`src/rtl/bcd_digit_gen.sv`:
```
// Sequential binary-to-BCD converter (shift-and-add-3, one bit per clock)
// feeding the four-digit seven-segment scan stage; digits update only on done.
module bcd_digit_gen #(
    parameter int         BIN_W      = 14,
    parameter int         MAX_VAL    = 9999,
    parameter bit         LZ_BLANK   = 1'b1,
    parameter logic [3:0] BLANK_CODE = 4'd15
) (
    input  logic             clk,
    input  logic             rst_n,
    input  logic             start,
    input  logic [BIN_W-1:0] bin,
    output logic             busy,
    output logic             done,
    output logic             ovf,
    output logic [3:0]       bcd3,
    output logic [3:0]       bcd2,
    output logic [3:0]       bcd1,
    output logic [3:0]       bcd0
);

    localparam int               CNT_W = $clog2(BIN_W + 1);
    localparam logic [31:0]      MAX_U = 32'(MAX_VAL);
    localparam logic [BIN_W-1:0] MAX_B = BIN_W'(MAX_VAL);

    typedef enum logic [1:0] {IDLE, CONV, FINISH} state_t;

    state_t             state;
    logic [BIN_W-1:0]   operand;
    logic [15:0]        acc;
    logic [15:0]        acc_adj;
    logic [CNT_W-1:0]   cnt;
    logic               ovf_pend;
    logic               over;
    logic               blank3, blank2, blank1;

    assign over = (32'(bin) > MAX_U);

    // Add-3 correction on every nibble in parallel, ahead of the shift.
    always_comb begin
        acc_adj = acc;
        for (int n = 0; n < 4; n++) begin
            if (acc[4*n +: 4] >= 4'd5)
                acc_adj[4*n +: 4] = acc[4*n +: 4] + 4'd3;
        end
    end

    // Blanking ripples down from the thousands digit; ones is never blanked.
    assign blank3 = LZ_BLANK && (acc[15:12] == 4'd0);
    assign blank2 = blank3 && (acc[11:8] == 4'd0);
    assign blank1 = blank2 && (acc[7:4] == 4'd0);

    always_ff @(posedge clk or negedge rst_n) begin
        if (!rst_n) begin
            state    <= IDLE;
            operand  <= '0;
            acc      <= '0;
            cnt      <= '0;
            ovf_pend <= 1'b0;
            busy     <= 1'b0;
            done     <= 1'b0;
            ovf      <= 1'b0;
            bcd3     <= 4'd0;
            bcd2     <= 4'd0;
            bcd1     <= 4'd0;
            bcd0     <= 4'd0;
        end else begin
            done <= 1'b0;
            case (state)
                IDLE: begin
                    if (start) begin
                        operand  <= over ? MAX_B : bin;
                        ovf_pend <= over;
                        acc      <= '0;
                        cnt      <= CNT_W'(BIN_W);
                        busy     <= 1'b1;
                        state    <= CONV;
                    end
                end
                CONV: begin
                    acc     <= {acc_adj[14:0], operand[BIN_W-1]};
                    operand <= operand << 1;
                    cnt     <= cnt - CNT_W'(1);
                    if (cnt == CNT_W'(1))
                        state <= FINISH;
                end
                FINISH: begin
                    bcd3  <= blank3 ? BLANK_CODE : acc[15:12];
                    bcd2  <= blank2 ? BLANK_CODE : acc[11:8];
                    bcd1  <= blank1 ? BLANK_CODE : acc[7:4];
                    bcd0  <= acc[3:0];
                    ovf   <= ovf_pend;
                    done  <= 1'b1;
                    busy  <= 1'b0;
                    state <= IDLE;
                end
                default: state <= IDLE;
            endcase
        end
    end

endmodule

```
`config.mk`:
```
export PLATFORM = ihp-sg13g2
export DESIGN_NAME = bcd_digit_gen
export DESIGN_NICKNAME = d
export VERILOG_FILES = /design/src/rtl/bcd_digit_gen.sv
export SDC_FILE = /design/constraint.sdc
export NUM_CORES = 1
export LEC_CHECK = 0
export BUFFER_PORTS_ARGS = -buffer_cell sg13g2_buf_2
export CAP_MARGIN = 20
export CELL_PAD_IN_SITES_DETAIL_PLACEMENT = 0
export CELL_PAD_IN_SITES_GLOBAL_PLACEMENT = 1
export CORE_MARGIN = 22
export CORE_UTILIZATION = 41
export DETAILED_ROUTE_END_ITERATION = 10
export HOLD_SLACK_MARGIN = 0.08
export PLACE_DENSITY_LB_ADDON = 0.1
export SETUP_SLACK_MARGIN = 0.05
export SLEW_MARGIN = 5
export SYNTH_ARGS = -nofsm -noshare
export SYNTH_HDL_FRONTEND = slang
export SYNTH_SLANG_ARGS = --single-unit
```
`constraint.sdc`:
```
create_clock -name clk -period 1 [get_ports clk]
set_input_delay 0.2 -clock clk [delete_from_list [all_inputs] [get_ports clk]]
set_output_delay 0.2 -clock clk [all_outputs]
set_load 0.005 [all_outputs]
```
==> impl_metrics.json, run 1 <==
{
  "boundaryPins": 36,
  "arrival_ns": 1.00,
  "grt_pass1_vias": 2165,
  "cts_inserted_buffers": 9,
  "syn_nets": 298,
  "drv_fanout": 0,
  "overflow": 0,
  "nets": 380,
  "start_util_pct": 41.6,
  "fin_setup_tns_ns": 0,
  "critPathRequiredTime_ns": 1.11,
  "dr_total_vias": 2075,
  "wirelength_um": 8090,
  "tritoncts": "done",
  "antenna_cells": 0,
  "critPathKind": "reg2reg",
  "grt_pass1_wl_um": 13000,
  "worstPathMaxFanout": 4,
  "syn_area_sq_um": 4710,
  "routedWlPerCell_um": 22.0,
  "grt_antenna_before_repair": 0,
  "first_pass_iters": 4,
  "rows": 28,
  "power.density_nw_per_um2": 1370,
  "start_kind": "flop",
  "ir_drop_mv": 11.6,
  "portBuffers": 35,
  "worst_slew_pin_slew_ns": 0.206,
  "hold_viol": 0,
  "clockBufferDepth": 2,
  "fillCellCount": 687,
  "relSlewSlack_pct": 91.8,
  "coreArea_sq_um": 11300,
  "slew_viol_final": 0,
  "dieWidth_um": 151,
  "fin_total_pwr_uw": 7690,
  "synth_top_cell_by_area": "dfrbpq_1",
  "rsz0062_at_grt": "no",
  "design_area_sq_um": 5590,
  "ys_seq_elements": 56,
  "drive_above_1_share_pct": 18.8,
  "ys_types": 24,
  "cellLeakagePower_uw": 0.382,
  "grt_max_degree": 9,
  "skew_ns": 0.00192,
  "insertion_delay_ns": 0.23,
  "yosysWarnings": 1,
  "drc": 0,
  "placed_cells": 351,
  "status": "finished clean",
  "yosysSeqAreaShare_pct": 58.2,
  "drtAntennaViolNets": 0,
  "rrSetupSlack_ns": 0.11,
  "cts.clk_slew.worst_paths_ns": 0.05,
  "yosys-top-cells-area": "dfrbpq_1 58%, o21ai_1 7.1%, inv_1 4.5%",
  "finalSetupViolations": 0,
  "drt_iter0_drc": 101,
  "fin_crit_sh_pct": 88.9,
  "postCtsHoldBufs": 0,
  "gr-usage-all-layers_pct": 4.95,
  "syn_avg_cell_area_sq_um": 16.8,
  "synthCells": 281,
  "clock-sinks": 56,
  "die_h_um": 151,
  "drv_cap": 0,
  "hold_class": "in2reg",
  "taps": 0,
  "place_area_sq_um": 5380,
  "h-tree-depth": 3,
  "yosysTopAreaCellShare_pct": 58.2,
  "hpwl_um": 6250,
  "synthToLayoutAreaGrowth_pct": 18.6,
  "period_needed_ns": 0.889,
  "cts_root_buffer": "buf_4",
  "place_congestion": 0.506,
  "vias_per_cell": 5.65,
  "holdWs_ns": 0.130,
  "fmax_mhz": 1130,
  "fp.dieArea_sq_um": 22900,
  "endpoint_kind": "flop",
  "layout.cells.non_filler": 367
}
## final cells by class
| type | count | area (sq um) | area share (%) |
|---|---|---|---|
| flip-flops and latches | 56 | 2750 | 49.2 |
| clock buffers | 15 | 174 | 3.11 |
| multi-input cells | 175 | 1680 | 30.0 |
| inverters | 39 | 214 | 3.83 |
| repair buffers | 82 | 775 | 13.9 |
## per-stage QoR
stage	util (%)	worst slack (ns)
floorplan	-	0.0564
detailed placement	47.5	0.0457
CTS	49.1	0.0579
finish	49.4	0.111
global placement	47.5	0.0263
global route	49.4	0.0554
## critical path: stages, from the launching register on
cell	delay (ns)
dfrbpq_2	0.19
nor4_2	0.15
and3_2	0.18
nand3_1	0.07
buf_4	0.10
a22oi_1	0.07
## cell usage after synthesis (all sizes together)
library cell	n
a21o	5
a21oi	16
a221oi	6
a22oi	15
and2	2
and3	2
buf	11
dfrbpq	56
inv	39
mux2	4
nand2	21
nand2b	8
nand3	6
nand4	1
nor2	21
nor2b	6
nor3	13
nor4	4
o21ai	37
or2	5
xnor2	3
## state kept, by name, indices dropped and copies added, names as in the netlist
name and flops:
done 1, bcd3 4, ovf 1, operand 14
ovf_pend 1, bcd1 4, bcd0 4, cnt 4
busy 1, state 2, acc 16, bcd2 4
## cells in the final DEF (no fill, tap or decap)
cell	n
buf_4	12
inv_2	1
and2_1	2
a21o_1	5
mux2_1	4
xnor2_1	3
nand2b_1	7
nor2_2	1
nand3_1	6
or2_1	5
nor4_2	1
nand2b_2	1
nor2b_1	6
nor2_1	20
o21ai_1	37
nand4_1	1
dfrbpq_2	4
buf_1	38
and3_2	2
buf_8	5
buf_2	42
nor3_1	13
inv_1	38
dfrbpq_1	52
a221oi_1	6
nand2_1	21
a22oi_1	15
nor4_1	3
a21oi_1	16
## final timing paths
kind	cells after the start	to	startpoint
setup / recovery	5	bcd1[0]	acc[15]
hold / removal	3	operand[11]	bin[11]
setup reg to reg	5	bcd1[0]	acc[15]
hold reg to reg	2	bcd3[0]	bcd3[0]
max in group asynchronous	2	bcd2[2]	rst_n
min in group asynchronous	1	bcd0[3]	rst_n
## report_power, final
part           switching (uW)  internal, uW
clock                     457           399
combinational            1130          1050
sequential                383          4270
total                    1970          5710
## kinds of logic after synthesis
logic type,after synthesis,share of synthesized area (%)
compound gates,79,16.8
xor+xnor,3,0.924
buf+inv,50,6.31
flops,56,58.2
mux,4,1.54
simple gates,89,16.2
## routing by layer
layer	track usage, %	share of wire, %	wire [um]	up-vias
Metal2	11.8	52	4200	894
Metal4	0	0.48	39	0
Metal3	8.35	48	3850	16
Metal1	-	-	-	1165
Metal5	0	0	0	-
## timing repair
item / CTS / global route
setup buffers: 0 / 1
pin swaps: 0 / 1
gates resized for setup: 1 / 8
endpoints found under the setup margin: 2 / 40
endpoints found under the hold margin: 0 / 0
Power figures use the tool's default switching activity.
==> run 2, diff against run 1 <==
Settings changed: CORE_UTILIZATION 41 to 49.
Clock period 1 ns to 1.1 ns, I/O delays scaled along.
==> impl_metrics.json, run 2 (same netlist as run 1, synthesis figures left out) <==
{
  "grt_max_degree": 9,
  "slew_viol_final": 0,
  "layout_common_cells": "56 x dfrbpq_1, 45 x buf_2, 39 x inv_1",
  "critPathRequiredTime_ns": 1.19,
  "power.density_nw_per_um2": 1260,
  "critPathKind": "reg2reg",
  "top_regs": "acc (16), operand (14)",
  "cts.clk_slew.worst_paths_ns": 0.05,
  "taps": 0,
  "largest_reg_flops": 16,
  "fin_crit_sh_pct": 88.3,
  "slowest_delay_ns": 0.20,
  "finalSetupViolations": 0,
  "tritoncts": "done",
  "grtUsagemetal3_pct": 8.96,
  "coreArea_sq_um": 9250,
  "start_kind": "flop",
  "hpwl_um": 5950,
  "die_h_um": 142,
  "gr-usage-all-layers_pct": 5.37,
  "rrSetupSlack_ns": 0.13,
  "place_area_sq_um": 5290,
  "post_cts_resized": 0,
  "regMostFlops": "acc",
  "global_route.usage.metal2_pct": 13.0,
  "r2r_cells": 4,
  "cts_inserted_buffers": 9,
  "h-tree-depth": 3,
  "cp.depth": 4,
  "drive_above_1_share_pct": 17.2,
  "hold_viol": 0,
  "critical-path-top-delay-family": "simple AND/OR/NAND/NOR gates",
  "grt_pass1_vias": 2119,
  "drtAntennaViolNets": 0,
  "drv_cap": 0,
  "drv_fanout": 0,
  "cts_root_buffer": "buf_4",
  "wirelength_um": 7690,
  "use_metal4_pct": 0,
  "endpoint_kind": "flop",
  "rows": 25,
  "postCtsHoldBufs": 0,
  "vias_per_cell": 5.68,
  "fillCellCount": 514,
  "clock-sinks": 56,
  "period_needed_ns": 0.972,
  "busiest_layer": "Metal2",
  "drt_iter0_drc": 87,
  "regToRegStartpoint": "acc[12]",
  "portBuffers": 35,
  "place_congestion": 0.522,
  "critical_path_buf_inv_count": 0,
  "first_pass_iters": 4,
  "worstSetupEndpoint": "bcd1[1]",
  "nets": 373,
  "status": "finished clean",
  "worst_slew_pin_slew_ns": 0.203,
  "rsz0062_at_grt": "no",
  "synthToLayoutAreaGrowth_pct": 14.9,
  "fin_setup_tns_ns": 0,
  "fmax_mhz": 1030,
  "drc": 0,
  "hold_class": "in2reg",
  "cellLeakagePower_uw": 0.262,
  "critical_path.startpoint": "acc[12]",
  "overflow": 0,
  "grt_pass1_wl_um": 12200,
  "dieWidth_um": 142,
  "cts_setup_buffers": 0,
  "routedWlPerCell_um": 21.7,
  "crit_slowest_cell": "and3_2",
  "fp.dieArea_sq_um": 20200,
  "insertion_delay_ns": 0.23,
  "design_area_sq_um": 5420,
  "antenna_cells": 0,
  "arrival_ns": 1.06,
  "multi_input_area_sq_um": 1670,
  "hold_depth": 3,
  "relSlewSlack_pct": 91.9,
  "ir_drop_mv": 18.9,
  "r2r_end": "bcd1[1]",
  "clockBufferDepth": 2,
  "path_cells": "nor4_2 > and3_2 > nand3_1 > a22oi_1",
  "boundaryPins": 36,
  "start_util_pct": 50.9,
  "worstPathMaxFanout": 5,
  "grt_antenna_before_repair": 0,
  "final_common_cell": "dfrbpq_1",
  "dr_total_vias": 2010,
  "seqCellArea_sq_um": 2740,
  "skew_ns": 0.00600
}
## run 2: power breakdown
part	switching (uW)	internal (uW)	total, uW
clock network	409	302	711
logic	986	900	1890
registers	356	3870	4230
## run 2: area by class of cell
class	count	area share (%)
Clock buffer	9	2.41
Sequential cell	56	50.7
Multi-Input combinational cell	175	30.9
Inverter	39	3.92
Timing Repair Buffer	75	12.1
## run 2: through the flow
stage	power, uW	hold WS [ns]	cells	utilization [%]	setup WS [ns]
global placement	6130	0.278	345	57.1	0.130
CTS	6890	0.146	354	58.5	0.121
finish	6820	0.153	354	58.5	0.128
global route	7230	0.126	354	58.5	0.0636
floorplan	5440	0.264	281	-	0.140
detailed placement	6180	0.281	345	57.1	0.115
## run 2: worst min path at each step
stage           startpoint           to  slack [ns]
4_1_cts            bin[12]  operand[12]        0.15
5_1_grt            bin[12]  operand[12]        0.13
3_3_place_gp       bcd3[3]      bcd3[3]        0.28
3_5_place_dp       bcd3[2]      bcd3[2]        0.28
6_report           bin[12]  operand[12]        0.15
2_1_floorplan  operand[13]  operand[13]        0.26
## run 2: worst reg2reg max path: cells and delay by family (launching register included)
family / cells / stage delay [ns]
flops: 1 / 0.19
simple gates: 3 / 0.51
compound gates: 1 / 0.13
## run 2: routing by layer
metal   wire length [um]  share of wire [%]  up-vias
Metal5                 0                  0        -
Metal1                 -                  -     1147
Metal4               115                1.5        0
Metal3              3590                 47       11
Metal2              3980                 52      852
